### config.mk
export PLATFORM = asap7
export DESIGN_NAME = ehl_gpio_core
export DESIGN_NICKNAME = d
export VERILOG_FILES = /design/src/rtl/ehl_gpio_core.sv
export SDC_FILE = /design/constraint.sdc
export NUM_CORES = 1
export LEC_CHECK = 0
export BUFFER_PORTS_ARGS = -buffer_cell BUFx4_ASAP7_75t_R
export CAP_MARGIN = 20
export CELL_PAD_IN_SITES_DETAIL_PLACEMENT = 0
export CELL_PAD_IN_SITES_GLOBAL_PLACEMENT = 2
export CORE_ASPECT_RATIO = 0.7
export CORE_MARGIN = 1
export CORE_UTILIZATION = 46
export CORNER = BC
export CTS_BUF_LIST = BUFx4_ASAP7_75t_R
export DETAILED_ROUTE_END_ITERATION = 7
export PLACE_DENSITY = 0.95
export SYNTH_ARGS = -nofsm -noshare
export SYNTH_HDL_FRONTEND = slang
export SYNTH_SLANG_ARGS = --single-unit
### constraint.sdc
# times in ps, capacitances in fF
create_clock -name clk -period 655 [get_ports clk]
set_clock_uncertainty 5 [all_clocks]
set_input_delay 32.75 -clock clk [delete_from_list [all_inputs] [get_ports clk]]
set_output_delay 32.75 -clock clk [all_outputs]
set_load 1 [all_outputs]
### src/rtl/ehl_gpio_core.sv
// GPIO controller core: register bank with atomic ops, 2-FF input sync, per-pin glitch filter,
// edge/level interrupt flags. Define EHL_GPIO_BOTH_EDGES_EN to add the GBER both-edges register.
module ehl_gpio_core #(
  parameter int          WIDTH    = 32,
  parameter int          FLT_W    = 4,
  parameter logic [31:0] RST_GDOR = '0,
  parameter logic [31:0] RST_GOER = '0
) (
  input  logic             clk,
  input  logic             reset_n,
  input  logic             wr,
  input  logic             rd,
  input  logic [5:0]       addr,
  input  logic [WIDTH-1:0] wdata,
  output logic [WIDTH-1:0] rdata,
  output logic             rvalid,
  input  logic [WIDTH-1:0] gpio_in,
  output logic [WIDTH-1:0] gpio_out,
  output logic [WIDTH-1:0] gpio_oe,
  output logic             irq
);

  localparam logic [3:0] IDX_GDOR = 4'd0, IDX_GOER = 4'd1, IDX_GPER = 4'd3, IDX_GPTR = 4'd4,
                         IDX_GIER = 4'd5, IDX_GISR = 4'd6, IDX_GIFR = 4'd7, IDX_GDIR = 4'd8,
                         IDX_GFTR = 4'd9, IDX_GBER = 4'd11;

  // wr/rd are single-cycle strobes with no back-pressure: a write commits on the edge that
  // samples it; a read captures the pre-write register value and presents it with rvalid
  // for exactly one cycle after the rd edge.
  logic [3:0]       idx;
  logic [1:0]       op;
  logic [31:0]      wd32, rmux;
  logic [WIDTH-1:0] gdor, goer, gper, gptr, gier, gisr, gifr, gber_v;
  logic [FLT_W-1:0] gftr;
  logic [WIDTH-1:0] sync1, sync2, flt_q, filtered, prev, event_v, w1c;
  logic [FLT_W-1:0] cnt [WIDTH];
  logic             flt_on;

  assign idx      = addr[5:2];
  assign op       = addr[1:0];
  assign wd32     = 32'(wdata);
  assign gpio_out = gdor;
  assign gpio_oe  = goer;

  function automatic logic [31:0] apply_op(input logic [31:0] cur, input logic [31:0] wd,
                                           input logic [1:0] o);
    case (o)
      2'd0:    return wd;
      2'd1:    return cur | wd;
      2'd2:    return cur & ~wd;
      default: return cur ^ wd;
    endcase
  endfunction

`ifdef EHL_GPIO_BOTH_EDGES_EN
  logic [WIDTH-1:0] gber;
  assign gber_v = gber;
`else
  assign gber_v = '0;
`endif

  always_ff @(posedge clk or negedge reset_n) begin
    if (!reset_n) begin
      gdor <= RST_GDOR[WIDTH-1:0];
      goer <= RST_GOER[WIDTH-1:0];
      gper <= '0;
      gptr <= '0;
      gier <= '0;
      gisr <= '0;
      gftr <= '0;
`ifdef EHL_GPIO_BOTH_EDGES_EN
      gber <= '0;
`endif
    end else if (wr) begin
      case (idx)
        IDX_GDOR: gdor <= WIDTH'(apply_op(32'(gdor), wd32, op));
        IDX_GOER: goer <= WIDTH'(apply_op(32'(goer), wd32, op));
        IDX_GPER: gper <= WIDTH'(apply_op(32'(gper), wd32, op));
        IDX_GPTR: gptr <= WIDTH'(apply_op(32'(gptr), wd32, op));
        IDX_GIER: gier <= WIDTH'(apply_op(32'(gier), wd32, op));
        IDX_GISR: gisr <= WIDTH'(apply_op(32'(gisr), wd32, op));
        IDX_GFTR: gftr <= FLT_W'(apply_op(32'(gftr), wd32, op));
`ifdef EHL_GPIO_BOTH_EDGES_EN
        IDX_GBER: gber <= WIDTH'(apply_op(32'(gber), wd32, op));
`endif
        default: ;
      endcase
    end
  end

  // Filter is bypassed per pin when disabled or when the shared threshold is zero.
  always_comb begin
    flt_on = (gftr != '0);
    for (int i = 0; i < WIDTH; i++) begin
      filtered[i] = (gper[i] && flt_on) ? flt_q[i] : sync2[i];
    end
  end

  always_ff @(posedge clk or negedge reset_n) begin
    if (!reset_n) begin
      sync1 <= '0;
      sync2 <= '0;
      flt_q <= '0;
      prev  <= '0;
      for (int i = 0; i < WIDTH; i++) cnt[i] <= '0;
    end else begin
      sync1 <= gpio_in;
      sync2 <= sync1;
      prev  <= filtered;
      for (int i = 0; i < WIDTH; i++) begin
        if (gper[i] && flt_on) begin
          if (sync2[i] != flt_q[i]) begin
            if (({1'b0, cnt[i]} + 1'b1) >= {1'b0, gftr}) begin
              flt_q[i] <= ~flt_q[i];
              cnt[i]   <= '0;
            end else begin
              cnt[i] <= cnt[i] + 1'b1;
            end
          end else begin
            cnt[i] <= '0;
          end
        end else begin
          // Track the sync value so enabling the filter never causes a jump.
          flt_q[i] <= sync2[i];
          cnt[i]   <= '0;
        end
      end
    end
  end

  always_comb begin
    for (int i = 0; i < WIDTH; i++) begin
      if (gisr[i]) begin
        if (gber_v[i])    event_v[i] = filtered[i] ^ prev[i];
        else if (gptr[i]) event_v[i] = filtered[i] & ~prev[i];
        else              event_v[i] = ~filtered[i] & prev[i];
      end else begin
        event_v[i] = (filtered[i] == gptr[i]);
      end
    end
    w1c = (wr && idx == IDX_GIFR && op == 2'd2) ? wdata : '0;
  end

  // Hardware set is OR-ed after the W1C mask so a coincident event wins.
  always_ff @(posedge clk or negedge reset_n) begin
    if (!reset_n) begin
      gifr <= '0;
      irq  <= 1'b0;
    end else begin
      gifr <= (gifr & ~w1c) | event_v;
      irq  <= |(gifr & gier);
    end
  end

  always_comb begin
    rmux = '0;
    if (op == 2'd0) begin
      case (idx)
        IDX_GDOR: rmux = 32'(gdor);
        IDX_GOER: rmux = 32'(goer);
        IDX_GPER: rmux = 32'(gper);
        IDX_GPTR: rmux = 32'(gptr);
        IDX_GIER: rmux = 32'(gier);
        IDX_GISR: rmux = 32'(gisr);
        IDX_GIFR: rmux = 32'(gifr);
        IDX_GDIR: rmux = 32'(filtered);
        IDX_GFTR: rmux = 32'(gftr);
        IDX_GBER: rmux = 32'(gber_v);
        default:  rmux = '0;
      endcase
    end
  end

  always_ff @(posedge clk or negedge reset_n) begin
    if (!reset_n) begin
      rdata  <= '0;
      rvalid <= 1'b0;
    end else if (rd) begin
      rdata  <= rmux[WIDTH-1:0];
      rvalid <= 1'b1;
    end else begin
      rvalid <= 1'b0;
    end
  end

endmodule

; ---- Word level (Yosys, flattened, before mapping)
; Index checks and enable logic that the tools add are counted.
[op_classes]
add_sub_neg = 64
order_cmp = 32
eq_ne = 138
mux = 299
bitwise = 186
n_reduce_logical = 77
[op_table]
columns = cell, count
row1 = case mux 32 bit (3 select lines), 6
row2 = 2-to-1 mux 4 bit, 96
row3 = case mux 32 bit (9 select lines), 1
row4 = AND 32 bit, 8
row5 = OR 32 bit, 7
row6 = 2-to-1 mux 1 bit, 193
row7 = XOR 32 bit, 6
row8 = adder 4 x 1 -> 5 bit (second input constant), 32
row9 = greater-or-equal comparator 5 x 4 -> 1 bit, 32
row10 = adder 4 x 1 -> 4 bit (second input constant), 32
row11 = inequality test 2 x 1 -> 1 bit (second input constant), 64
row12 = NOT 1 bit, 96
row13 = AND reduction 2 bit, 39
row14 = AND 1 bit, 64
row15 = 2-to-1 mux 32 bit, 2
row16 = NOT 32 bit, 2
row17 = logical AND 1 bit, 34
row18 = == test 1 bit, 32
row19 = inequality test 1 bit, 32
row20 = OR reduction 32 bit, 1
row21 = == test 4 x 3 -> 1 bit (second input constant), 4
row22 = case mux 4 bit (3 select lines), 1
row23 = == test 4 bit (second input constant), 2
row24 = AND 4 bit, 1
row25 = 9 further kinds, 9
[word_totals]
regBits = 518
inputBits = 74
output_inout_bits = 98
elab_cells = 874

; ---- Logic depth before layout (Yosys ltp)
; Gate-level depths: netlist of run 1.
[logic_depth]
depth_word = 8
ltp_mapped = 9
ltp_nobuf = 6

; ---- Worst setup path after synthesis of run 1
; OpenSTA, ideal clock, no wires.
[synth_timing]
path_type = reg2reg
from = reg gftr[0]
to = reg cnt[50] (netlist bit)
setup_time_ps = 14.8
t_arrival_ps = 204.0
required_time_ps = 635.2
setup_slack_ps = 431.1
path_stages_with_launch = 9
n_path_buf = 2
period_less_slack_ps = 223.9
cell_sequence = DFFASRHQNx1 > BUFx3 > INVx2 > BUFx2 > OA21x2 > AO32x1 > OA31x2 > OA211x2 > AND3x1
[synth_between]
elab_chain_cells = 4
word_cells_on_any_way = 6
cone_classes = order compare: 1 / mux: 3 / reduce/logical: 2
[synth_rtl]
columns = item, line_no
row1 = start: declaration, 34  ; logic [FLT_W-1:0] gftr;
row2 = start signal: assignment, 82  ; IDX_GFTR: gftr <= FLT_W'(apply_op(32'(gftr), wd32, op));
row3 = greater-or-equal comparator 5 x 4 -> 1 bit, 113  ; if (({1'b0, cnt[i]} + 1'b1) >= {1'b0, gftr}) begin
row4 = 2-to-1 mux 4 bit, 113
row5 = 2-to-1 mux 4 bit, 112  ; if (sync2[i] != flt_q[i]) begin
row6 = 2-to-1 mux 4 bit *, 111  ; if (gper[i] && flt_on) begin
row7 = end signal: indexed assignment, 117  ; cnt[i] <= cnt[i] + 1'b1;
row8 = end: declaration, 36  ; logic [FLT_W-1:0] cnt [WIDTH];
; Every way passes the cells marked *; elsewhere a longest branch is shown, timed or not.
; A chain may end at the register's enable or synchronous reset.

; ---- Worst setup path after layout of run 1
[layout_timing]
from = reg gftr[1]
to = reg rdata[19]
[layout_between]
elab_chain_cells = 5
[layout_rtl]
columns = item, line_no
row1 = nonzero test 4 bit, 93  ; flt_on = (gftr != '0);
row2 = logical AND 1 bit, 95  ; filtered[i] = (gper[i] && flt_on) ? flt_q[i] : sync2[i];
row3 = 2-to-1 mux 1 bit, 95
row4 = named net filtered[19], 35  ; logic [WIDTH-1:0] sync1, sync2, flt_q, filtered, prev, event_v, w1c;
row5 = case mux 32 bit (9 select lines), 158  ; case (idx)
row6 = 2-to-1 mux 32 bit, 157  ; if (op == 2'd0) begin
row7 = end signal: assignment, 179  ; rdata <= rmux[WIDTH-1:0];
row8 = end: declaration, 15  ; output logic [WIDTH-1:0] rdata,
; The timed path passes the listed nets, and every way through them passes these cells.

==> metrics.md, run 1 <==
| Metric | Value |
|---|---|
| Maximum buffer depth of the clock tree | `3` |
| Outcome | `finished, final reports clean` |
| Highest ir drop seen on vdd | `0.00244 V` |
| Sequential area share after synthesis | `between 40 and 50%` |
| Vias after detailed routing | `about 38,000` |
| Portion of the clock cycle consumed by the worst path in the final layout | `between 60% and 70%` |
| Post-placement worst setup slack | `260 ps` |
| # diodes | `0` |
| # placed instances | `about 3,900` |
| Number of vias per cell after detailed routing | `about 8.6` |
| Unrepaired setup endpoints after global routing | `no` |
| Fraction of registers with async set or reset after synthesis | `100%` |
| Final estimated routing congestion in global placement | `between 0.5 and 0.6` |
| Number of H-tree levels | `3` |
| Internal power | `roughly 2.3 mW` |
| Switching part of the total | `34.6%` |
| Clk sinks | `between 500 and 600` |
| Gate Count Post-Synth | `about 3,300` |
| Top Ports | `between 150 and 200` |
| Most frequent cells in the layout | `DFFASRHQNx1_ASAP7_75t_R, TIEHIx1_ASAP7_75t_R, BUFx2_ASAP7_75t_R` |
| Tightest Pin Transition | `around 300 ps` |
| Ratio of cells with drive above 1 in the final layout | `31.0%` |
| Worst setup EP type | `flip-flop` |
| Residual DRC | `0` |
| GRT Util Overall | `13.9%` |
| CTS Root Buffer Type | `BUFx4_ASAP7_75t_R` |
| Final hold violations | `0` |
| DP Wirelength | `8420 um` |
| Worst-case reg-to-reg path depth | `6` |
| Maximum number of pins on one net before global-route repair | `around 130` |
| Die Width | `about 40 um` |
| Net switching power figure | `about 1.2 mW` |
| Setup TNS | `0 ps` |
| CP required | `~700 ps` |
| Worst min-delay path category | `primary input to async pin` |
| Clock share of power | `24.9%` |
| NumNets Final | `~4,200` |
| Number of global-route vias before repair | `between 30,000 and 40,000` |
| Netlist Area Pre-Place | `~470 um2` |
| Max transition margin | `under 10%` |
| Total wire length after detailed routing | `13,700 um` |
| M2 Wirelength | `approximately 4800 um` |
| Total Die Area | `about 1100 um2` |
| LEAKAGE | `289 nW` |
| Max Transition Viols Final | `0` |
| Final Instance Count excl. Fillers | `4,408` |
| Detail Route Antenna Nets | `0` |
| Total congestion overflow | `0` |
| WL M3 | `between 6000 and 7000 um` |
| Critical Path AT | `between 400 and 500 ps` |
| Sequential power share | `43.0%` |
| Number of buffers inserted by port buffering | `between 150 and 200` |
| FP Rows | `98` |
| Fmax | `roughly 2.5 GHz` |
| Sort of element at the start of the critical path | `flip-flop` |
| Mean post-synth cell area | `0.143 um2` |
| Worst-case register-to-register setup slack | `248 ps` |
| Final critical-path setup slack | `roughly 250 ps` |
| First-iteration detailed-routing DRC count | `1,691` |
| Origin of the critical flop-to-flop path | `gftr[1]` |
| Global-route wire length before repair | `just under 20,000 um` |
| Post-layout total power | `about 3.6 mW` |
| Pwr/cell area | `6690 nW/um2` |
| Distinct cell type count of the synthesized netlist | `41` |
| Total number of yosys warnings | `1` |
| Total clock buffers created by CTS | `89` |
| Synthesis-to-finish area growth | `14.2%` |
| R2r endpoint | `rdata[19]` |
| Utilization of the core after routing | `53.1%` |
| TritonCTS clock tree | `built` |
| Detail Route M4 WL | `between 2000 and 2500 um` |
| Pre-Repair DR Iteration Count | `5` |
| Critical path class | `flip-flop to flip-flop` |
| Maximum fanout along the worst path | `49` |
| Post-synth top flop | `DFFASRHQNx1_ASAP7_75t_R` |
| Max-cap check violation count | `0` |
| Total of flip-flops plus latches after synthesis | `roughly 520` |
| CP Launch Point | `gftr[1]` |
| Std-Cell Core Area | `between 1000 and 1500 um2` |
| Initial Util | `46.5%` |
| Minimum clock period after layout | `407 ps` |
| Detail-routed net length per standard cell | `around 3.1 um` |
| Number of setup violations in the final report | `0` |
| Overall die height | `approximately 29 um` |
| Worst-path clk slew | `around 14 ps` |
| Comb pwr share | `around a third` |
| Later-pin clock latency in the skew report | `87 ps` |
[cell families after synthesis]
logic type      share of synthesized area, %
compound gates                          31.8
simple gates                            15.5
buf+inv                                 7.45
flops                                   42.0
xor+xnor                                3.19
other cells                          0.00936
[cells in the mapped netlist (109+ instances only)]
| cell type | instances | area, um2 |
|---|---|---|
| INVx1_ASAP7_75t_R | 312 | 13.6 |
| AO221x1_ASAP7_75t_R | 215 | 31.3 |
| AO21x1_ASAP7_75t_R | 245 | 21.4 |
| DFFASRHQNx1_ASAP7_75t_R | 518 | 196 |
| OR3x1_ASAP7_75t_R | 117 | 10.2 |
| BUFx2_ASAP7_75t_R | 245 | 17.9 |
| AOI21x1_ASAP7_75t_R | 252 | 29.4 |
| NAND2x1_ASAP7_75t_R | 109 | 9.54 |
| OA21x2_ASAP7_75t_R | 144 | 14.7 |
| AND3x1_ASAP7_75t_R | 245 | 21.4 |
| OA211x2_ASAP7_75t_R | 158 | 18.4 |
| NOR2x1_ASAP7_75t_R | 124 | 10.8 |
| AND2x2_ASAP7_75t_R | 122 | 10.7 |
[per-stage QoR]
| step | cell area, um2 | hold slack, ps |
|---|---|---|
| after CTS | 533 | 0.303 |
| after global placement | 496 | 26.0 |
| final | 534 | 6.53 |
| after global routing | 534 | 3.46 |
| after floorplan | 490 | 10.8 |
| after detailed placement | 496 | 26.1 |
[what timing repair did]
item                                   CTS  global route
hold buffers                           330             2
setup buffers                            0             0
endpoints found under the hold margin  414            23
[how the worst max path moves through the flow]
stage | end | depth (start not counted)
final | rdata[19] | 6
after global routing | rdata[19] | 6
after CTS | rdata[19] | 6
after detailed placement | gpio_out[27] | 7
after global placement | gpio_out[27] | 7
after floorplan | cnt[50] | 8
[routing by layer]
layer  vias to the layer above  part of all wire (%)  track usage [%]
M7                           -                     0                0
M6                           0                 0.036                0
M5                           6                   2.4             2.21
M4                         344                    16             5.96
M3                        3385                    46             26.2
M2                       21100                    35             34.5
M1                       13000                     -                -
[critical path, cell delays in order, from the launching register on]
cell                     delay [ps]
DFFASRHQNx1_ASAP7_75t_R          95
AND4x2_ASAP7_75t_R              107
NOR2x1_ASAP7_75t_R               44
AOI21x1_ASAP7_75t_R              31
AND2x2_ASAP7_75t_R               19
OR4x1_ASAP7_75t_R                19
AO22x1_ASAP7_75t_R               19
[power groups by stage]
stage | logic (mW) | clock network, mW | registers, mW
global placement | 1.08 | 0 | 1.55
detailed placement | 1.09 | 0 | 1.55
global route | 1.19 | 0.937 | 1.55
floorplan | 0.957 | 0 | 1.49
finish | 1.15 | 0.888 | 1.53
CTS | 1.14 | 0.890 | 1.53
[layout make-up]
class | count | area (um2)
tie | 518 | 22.7
inverter | 316 | 13.9
timing repair buffer | 527 | 44.7
multi-input combinational | 2153 | 236
tap | 246 | 7.17
clock buffer | 122 | 12.5
clock inverter | 8 | 0.481
sequential | 518 | 196
fill | 5340 | 472
[sequential cells by signal (all words and copies together) (netlist names)]
name,flops
gisr,32
rdata,32
gier,32
gptr,32
rvalid,1
gftr,4
gper,32
irq,1
prev,32
flt_q,32
gpio_oe,32
gpio_out,32
sync1,32
sync2,32
gifr,32
cnt,128
(Power assumes the default switching activity.)
==> inputs of run 2 (changes only) <==
--- a/config.mk
+++ b/config.mk
@@ -11,11 +11,11 @@
 export CELL_PAD_IN_SITES_GLOBAL_PLACEMENT = 2
 export CORE_ASPECT_RATIO = 0.7
 export CORE_MARGIN = 1
-export CORE_UTILIZATION = 46
+export CORE_UTILIZATION = 40
 export CORNER = BC
 export CTS_BUF_LIST = BUFx4_ASAP7_75t_R
 export DETAILED_ROUTE_END_ITERATION = 7
-export PLACE_DENSITY = 0.95
+export PLACE_DENSITY = 0.93
 export SYNTH_ARGS = -nofsm -noshare
 export SYNTH_HDL_FRONTEND = slang
 export SYNTH_SLANG_ARGS = --single-unit
==> constraint.sdc (replaced) <==
# times in ps, capacitances in fF
create_clock -name clk -period 345 [get_ports clk]
set_clock_uncertainty 5 [all_clocks]
set_input_delay 17.25 -clock clk [delete_from_list [all_inputs] [get_ports clk]]
set_output_delay 17.25 -clock clk [all_outputs]
set_load 1 [all_outputs]
==> run 2 against run 1 <==
Compared with the run above:
- cell count is 4.0% higher
- clock power rose by 100%
- hold slack improved by 3.0 ps
- combinational power increased by 91%
- register-to-register slack worse by 190 ps
- setup slack worse by 190 ps
- sequential cell count is the same
- largest power group unchanged
- maximum frequency is 42% higher
- sequential share of layout area down 0.91 points
==> metrics.md, run 2 (same netlist as run 1, synthesis figures left out) <==
| Metric | Value |
|---|---|
| Register with the most flip-flops | `cnt` |
| Synthesis-to-finish area growth | `17.1%` |
| FP Rows | `105` |
| GRT Util Overall | `about an eighth` |
| Multi-input combinational cell area | `approximately 240 um2` |
| Worst-path clk slew | `about 14 ps` |
| Worst-case register-to-register setup slack | `between 50 and 60 ps` |
| Sort of element at the start of the critical path | `flip-flop` |
| Post-route cell area | `547 um2` |
| Highest ir drop seen on vdd | `0.00359 V` |
| Worst setup EP type | `flip-flop` |
| Fill cell count | `5,936` |
| Maximum buffer depth of the clock tree | `3` |
| CTS hold repair buffers | `418` |
| Top Usage Layer GRT | `M2` |
| Utilization of the core after routing | `between 40% and 50%` |
| CTS Root Buffer Type | `BUFx4_ASAP7_75t_R` |
| Portion of the clock cycle consumed by the worst path in the final layout | `82.9%` |
| GR M3 Demand/Resource | `between 20% and 30%` |
| Hold Path Stages | `6` |
| Buffer count from post-CTS setup fixing | `0` |
| LEAKAGE | `around 300 nW` |
| NumNets Final | `4,332` |
| Clk sinks | `518` |
| Tightest Pin Transition | `between 200 and 300 ps` |
| Max Transition Viols Final | `0` |
| First-iteration detailed-routing DRC count | `approximately 1,400` |
| Outcome | `finished, final reports clean` |
| TritonCTS clock tree | `built` |
| Std-Cell Core Area | `1160 um2` |
| Later-pin clock latency in the skew report | `a little under 90 ps` |
| Critical path endpoint | `cnt[54]` |
| Top Ports | `172` |
| Max-cap check violation count | `0` |
| R2r endpoint | `cnt[54]` |
| Vias after detailed routing | `38,600` |
| Number of buffers inserted by port buffering | `between 150 and 200` |
| Pre-Repair DR Iteration Count | `8` |
| Seq. cell area | `approximately 200 um2` |
| M2 track demand over resource | `a little under a third` |
| Minimum clock period after layout | `286 ps` |
| Flip-flop count of the largest register after layout | `between 100 and 150` |
| Origin of the critical flop-to-flop path | `gftr[2]` |
| Total wire length after detailed routing | `about 14,000 um` |
| CP required | `around 400 ps` |
| DP Wirelength | `around 9200 um` |
| Overall die height | `30.6 um` |
| Detail-routed net length per standard cell | `around 3 um` |
| Number of setup violations in the final report | `0` |
| # diodes | `0` |
| Global routing usage on M4 | `roughly 4.8%` |
| Fmax | `3.49 GHz` |
| Cell area after placement | `~500 um2` |
| Most frequent cells in the layout | `DFFASRHQNx1_ASAP7_75t_R, TIEHIx1_ASAP7_75t_R, BUFx2_ASAP7_75t_R` |
| Total congestion overflow | `0` |
| Worst-case reg-to-reg path depth | `7` |
| Global-route wire length before repair | `19,700 um` |
| Worst min-delay path category | `primary input to flip-flop` |
| Die Width | `between 40 and 50 um` |
| Total Die Area | `between 1000 and 1500 um2` |
| Number of H-tree levels | `3` |
| Number of gates resized after CTS | `0` |
| Initial Util | `around two fifths` |
| Total clock buffers created by CTS | `90` |
| Unrepaired setup endpoints after global routing | `no` |
| Pwr/cell area | `12,700 nW/um2` |
| Number of vias per cell after detailed routing | `8.42` |
| CP Launch Point | `gftr[2]` |
| Max transition margin | `~15%` |
| Maximum fanout along the worst path | `22` |
| Number of global-route vias before repair | `roughly 32,000` |
| Final hold violations | `0` |
| Final estimated routing congestion in global placement | `a little over 0.6` |
| Ratio of cells with drive above 1 in the final layout | `33.6%` |
| Maximum number of pins on one net before global-route repair | `~110` |
| Residual DRC | `0` |
| Critical path class | `flip-flop to flip-flop` |
| Critical Path AT | `350 ps` |
| Detail Route Antenna Nets | `0` |
| Setup TNS | `0 ps` |
[run 2: cell type report]
cell class	count	area share [%]
clock buffers	130	2.42
clock inverters	25	0.290
inverters	316	2.54
multi-input cells	2153	43.1
flip-flops and latches	518	35.9
well taps	263	1.40
tie cells	518	4.14
repair buffers	661	10.2
[run 2: layer usage]
layer / wire, um / vias up
M4: 2280 / 392
M5: 339 / 15
M1: - / 13300
M7: 0 / -
M6: 11 / 0
M3: 6190 / 3607
M2: 4920 / 21300
[run 2: where the power goes]
part           total (mW)  switching (mW)  internal [mW]
logic                2.20            1.01           1.19
registers            2.91           0.492           2.42
clock network        1.82           0.912          0.912
[run 2: worst min path at each step]
stage | endpoint | slack (ps) | from
after floorplan | cnt[0] | -5 | reset_n
after global placement | sync1[29] | 18 | gpio_in[29]
after detailed placement | sync1[29] | 19 | gpio_in[29]
after CTS | gper[24] | 0.06 | wdata[24]
after global routing | sync1[2] | 1 | gpio_in[2]
final | gpio_oe[24] | 10 | wdata[24]
[run 2: metrics by stage]
step | hold slack, ps | power (mW) | worst slack, ps | cells
6_report | 9.55 | 6.93 | 58.8 | 4584
5_1_grt | 1.34 | 7.14 | 55.7 | 4584
4_1_cts | 0.0629 | 6.91 | 65.5 | 4583
3_5_place_dp | 18.5 | 5.02 | 70.5 | 4010
3_3_place_gp | 18.5 | 5.00 | 72.3 | 4010
2_1_floorplan | -4.65 | 4.65 | 121 | 3783
[run 2: worst max-delay path, stage by stage (launching register included)]
cell and delay, ps:
DFFASRHQNx1_ASAP7_75t_R 62, BUFx3_ASAP7_75t_R 34, NOR2x1_ASAP7_75t_R 11, BUFx3_ASAP7_75t_R 21, AO32x1_ASAP7_75t_R 31, OA31x2_ASAP7_75t_R 27
OA211x2_ASAP7_75t_R 25, AND3x1_ASAP7_75t_R 19
==> inputs of run 3 (changes only) <==
--- a/config.mk
+++ b/config.mk
@@ -5,13 +5,14 @@
 export SDC_FILE = /design/constraint.sdc
 export NUM_CORES = 1
 export LEC_CHECK = 0
+export ABC_AREA = 1
 export BUFFER_PORTS_ARGS = -buffer_cell BUFx4_ASAP7_75t_R
 export CAP_MARGIN = 20
 export CELL_PAD_IN_SITES_DETAIL_PLACEMENT = 0
 export CELL_PAD_IN_SITES_GLOBAL_PLACEMENT = 2
 export CORE_ASPECT_RATIO = 0.7
 export CORE_MARGIN = 1
-export CORE_UTILIZATION = 40
+export CORE_UTILIZATION = 39
 export CORNER = BC
 export CTS_BUF_LIST = BUFx4_ASAP7_75t_R
 export DETAILED_ROUTE_END_ITERATION = 7
==> constraint.sdc (replaced) <==
# times in ps, capacitances in fF
create_clock -name clk -period 230 [get_ports clk]
set_clock_uncertainty 5 [all_clocks]
set_input_delay 11.5 -clock clk [delete_from_list [all_inputs] [get_ports clk]]
set_output_delay 11.5 -clock clk [all_outputs]
set_load 1 [all_outputs]
==> run 3 against run 2 <==
Compared with the run above:
- synthesized area rose by 14%
- combinational power rose by 100%
- setup slack lost 57 ps
- sequential share of layout area down 4.9 points
- clock power grew 48%
- maximum frequency is 25% higher
- clock-buffer cell count rose by 3
- sequential power up 25%
- die area grew 16%
- utilization shrank 0.68 points
==> metrics.md, run 3 <==
| Metric | Value |
|---|---|
| Total wire length after detailed routing | `15,100 um` |
| Share of synthesized cell area in and, or, nand and nor gates | `between 20% and 30%` |
| Max transition margin | `under 10%` |
| Netlist Area Pre-Place | `between 500 and 600 um2` |
| Number of cells on the critical path | `10` |
| Critical path's top delay family | `simple AND/OR/NAND/NOR gates` |
| Sequential area share after synthesis | `a little under two fifths` |
| Most instantiated library cell after synthesis | `INVx1_ASAP7_75t_R` |
| Top Ports | `around 170` |
| Post-placement worst setup slack | `7.03 ps` |
| Post-layout total power | `between 10 and 15 mW` |
| FP Rows | `114` |
| CTS Root Buffer Type | `BUFx4_ASAP7_75t_R` |
| Total clock buffers created by CTS | `roughly 90` |
| Gate Count Post-Synth | `approximately 4,200` |
| Fmax | `4.38 GHz` |
| Tightest Pin Transition | `approximately 300 ps` |
| Number of buffers inserted by port buffering | `171` |
| Sort of element at the start of the critical path | `flip-flop` |
| CP required | `a little under 300 ps` |
| NumNets Final | `between 5,000 and 6,000` |
| GRT Util Overall | `roughly an eighth` |
| Most common cell after layout, fill and taps aside | `INVx1_ASAP7_75t_R` |
| Cell-by-cell listing of the critical path | `NAND2x1 > INVx1 > NAND2x1 > BUFx3 > AOI21x1 > NOR2x1 > NOR2x1 > AO21x1 > NAND2x1 > BUFx2` |
| Overall die height | `around 33 um` |
| Vias after detailed routing | `roughly 43,000` |
| Total congestion overflow | `0` |
| Cell type with the highest occurrence count on the critical path | `NAND2x1_ASAP7_75t_R` |
| Detail-routed net length per standard cell | `2.63 um` |
| Die Width | `roughly 46 um` |
| Detail Route Antenna Nets | `0` |
| Unrepaired setup endpoints after global routing | `yes` |
| Pwr/cell area | `17,100 nW/um2` |
| TritonCTS clock tree | `built` |
| Total Die Area | `approximately 1500 um2` |
| Worst min-delay path category | `primary input to flip-flop` |
| Register with the most flip-flops | `cnt` |
| Worst-case reg-to-reg path depth | `10` |
| Highest ir drop seen on vdd | `about 0.0047 V` |
| Leading cell types by count after synthesis | `INVx1_ASAP7_75t_R, AO21x1_ASAP7_75t_R, NAND2x1_ASAP7_75t_R` |
| Biggest area consumer among synthesized cells | `DFFASRHQNx1_ASAP7_75t_R` |
| Residual DRC | `0` |
| Initial Util | `39.2%` |
| Std-Cell Core Area | `around 1400 um2` |
| Outcome | `finished, final reports clean` |
| # diodes | `0` |
| Total number of yosys warnings | `1` |
| Crit-path max cell delay | `48 ps` |
| Distinct cell type count of the synthesized netlist | `30` |
| Mean post-synth cell area | `around 0.13 um2` |
| Maximum fanout along the worst path | `4` |
| Critical path class | `flip-flop to flip-flop` |
| Final hold violations | `0` |
| Xor/xnor share of the synthesized area | `~2.7%` |
| Fill cell count | `between 7,000 and 8,000` |
| Synthesis-to-finish area growth | `18.8%` |
| Worst-case register-to-register setup slack | `between 1 and 1.5 ps` |
| Slowest cell on crit path | `DFFASRHQNx1_ASAP7_75t_R` |
| Maximum buffer depth of the clock tree | `3` |
| Number of H-tree levels | `3` |
| Pre-Repair DR Iteration Count | `6` |
| Maximum number of pins on one net before global-route repair | `about 110` |
| Flip-flop count of the largest register after layout | `128` |
| Critical Path AT | `296 ps` |
| Max-cap check violation count | `0` |
| Later-pin clock latency in the skew report | `between 80 and 90 ps` |
| Portion of the clock cycle consumed by the worst path in the final layout | `between 90 and 100%` |
| Post-synthesis adder-cell area fraction | `0%` |
| Origin of the critical flop-to-flop path | `gftr[0]` |
| Synth area leaders | `DFFASRHQNx1_ASAP7_75t_R, AO21x1_ASAP7_75t_R, NAND2x1_ASAP7_75t_R` |
| Number of vias per cell after detailed routing | `about 7.4` |
| Most frequent cells in the layout | `INVx1_ASAP7_75t_R, AO21x1_ASAP7_75t_R, NAND2x1_ASAP7_75t_R` |
| Worst setup EP type | `flip-flop` |
| Clk sinks | `approximately 520` |
| Fraction of registers with async set or reset after synthesis | `between 90% and 100%` |
| LEAKAGE | `around 320 nW` |
| Global-route wire length before repair | `approximately 22,000 um` |
| CP Launch Point | `gftr[0]` |
| Number of setup violations in the final report | `0` |
| Post-synth top flop | `DFFASRHQNx1_ASAP7_75t_R` |
| Minimum clock period after layout | `229 ps` |
| Worst-path clk slew | `between 10 and 15 ps` |
| First-iteration detailed-routing DRC count | `~980` |
| R2r endpoint | `gifr[15]` |
| Critical path endpoint | `gifr[15]` |
| Final critical-path setup slack | `1.45 ps` |
| Number of global-route vias before repair | `36,500` |
| Total of flip-flops plus latches after synthesis | `approximately 520` |
| Ratio of cells with drive above 1 in the final layout | `roughly a quarter` |
| Dominant combinational cell family by area after synthesis | `simple AND/OR/NAND/NOR gates` |
| Total buffers and inverters traversed by the critical path | `3` |
| Fraction of the mapped netlist area in compound gates | `about 23%` |
| Final estimated routing congestion in global placement | `between 0.5 and 0.6` |
| Max Transition Viols Final | `0` |
| DP Wirelength | `approximately 11,000 um` |
| Area share of the largest cell type after synthesis | `between 30% and 40%` |
==> run 3: changes by cell type in the layout (fill, tap and decap cells not counted), moves of 53 or more <==
cell | previous run | this run
NAND2x1_ASAP7_75t_R | 109 | 561
AO21x1_ASAP7_75t_R | 245 | 611
INVx1_ASAP7_75t_R | 311 | 638
OAI21x1_ASAP7_75t_R | 60 | 301
AO221x1_ASAP7_75t_R | 215 | 0
NAND3x1_ASAP7_75t_R | 0 | 183
OA211x2_ASAP7_75t_R | 158 | 0
NOR2x1_ASAP7_75t_R | 124 | 272
BUFx2_ASAP7_75t_R | 418 | 557
NOR3x1_ASAP7_75t_R | 0 | 125
OR3x1_ASAP7_75t_R | 117 | 0
OA21x2_ASAP7_75t_R | 144 | 32
AND2x2_ASAP7_75t_R | 122 | 69
==> run 3: power by group <==
part,switching [mW],internal (mW),leakage [nW]
logic,2.71,1.76,250
clock network,1.33,1.38,10.5
registers,0.443,3.20,58.0
==> run 3: area by class of cell <==
cell class | count | area, um2 | share of cell area [%]
Tie cell | 518 | 22.7 | 3.57
Inverter | 646 | 28.4 | 4.48
Sequential cell | 518 | 196 | 31.0
Multi-Input combinational cell | 2758 | 288 | 45.5
Tap cell | 286 | 8.34 | 1.32
Clock inverter | 13 | 0.758 | 0.120
Clock buffer | 133 | 13.6 | 2.14
Timing Repair Buffer | 879 | 75.5 | 11.9
==> run 3: tightest hold or removal path: cells and delay by family <==
kind	cells	cell delay [ps]
and+or+nand+nor	1	16
buffers and inverters	5	74
AOI/OAI and AO/OA	1	12
==> run 3: kinds of logic after synthesis <==
family	Yosys count
compound gates	1191
other cells	1
buf+inv	914
simple gates	1477
flops	518
xor+xnor	90
==> run 3: per-layer routing <==
layer | wire length (um) | global-route usage, %
M5 | 351 | 1.80
M3 | 6950 | 22.6
M6 | 6 | 0
M4 | 2150 | 4.08
M2 | 5660 | 29.1
M7 | 0 | 0
==> run 3: repair_timing <==
action                     CTS  global route
setup buffers                0             2
pin swaps                    0             7
gates resized for setup      1             1
hold buffers               557             0
hold endpoints to repair   811             0
setup endpoints to repair    1            22
==> run 3: per-stage QoR <==
stage	hold slack, ps	area (um2)	setup TNS [ps]	cells	utilization (%)
CTS	0.693	634	0	5749	46.6
floorplan	-10.4	556	0	4708	-
finish	10.2	634	0	5751	46.6
global route	2.18	634	-15.0	5751	46.6
global placement	12.8	579	0	5046	42.6
detailed placement	12.8	579	0	5046	42.6
==> run 3: worst min-delay path by stage <==
stage / start / end / slack (ps) / depth (start not counted)
after floorplan: reset_n / cnt[0] / -10 / 0
after global routing: addr[5] / rdata[6] / 2 / 9
after detailed placement: gpio_in[21] / sync1[21] / 13 / 1
final: wdata[9] / gpio_out[9] / 10 / 7
after CTS: addr[5] / rdata[6] / 0.7 / 9
after global placement: gpio_in[3] / sync1[3] / 13 / 1
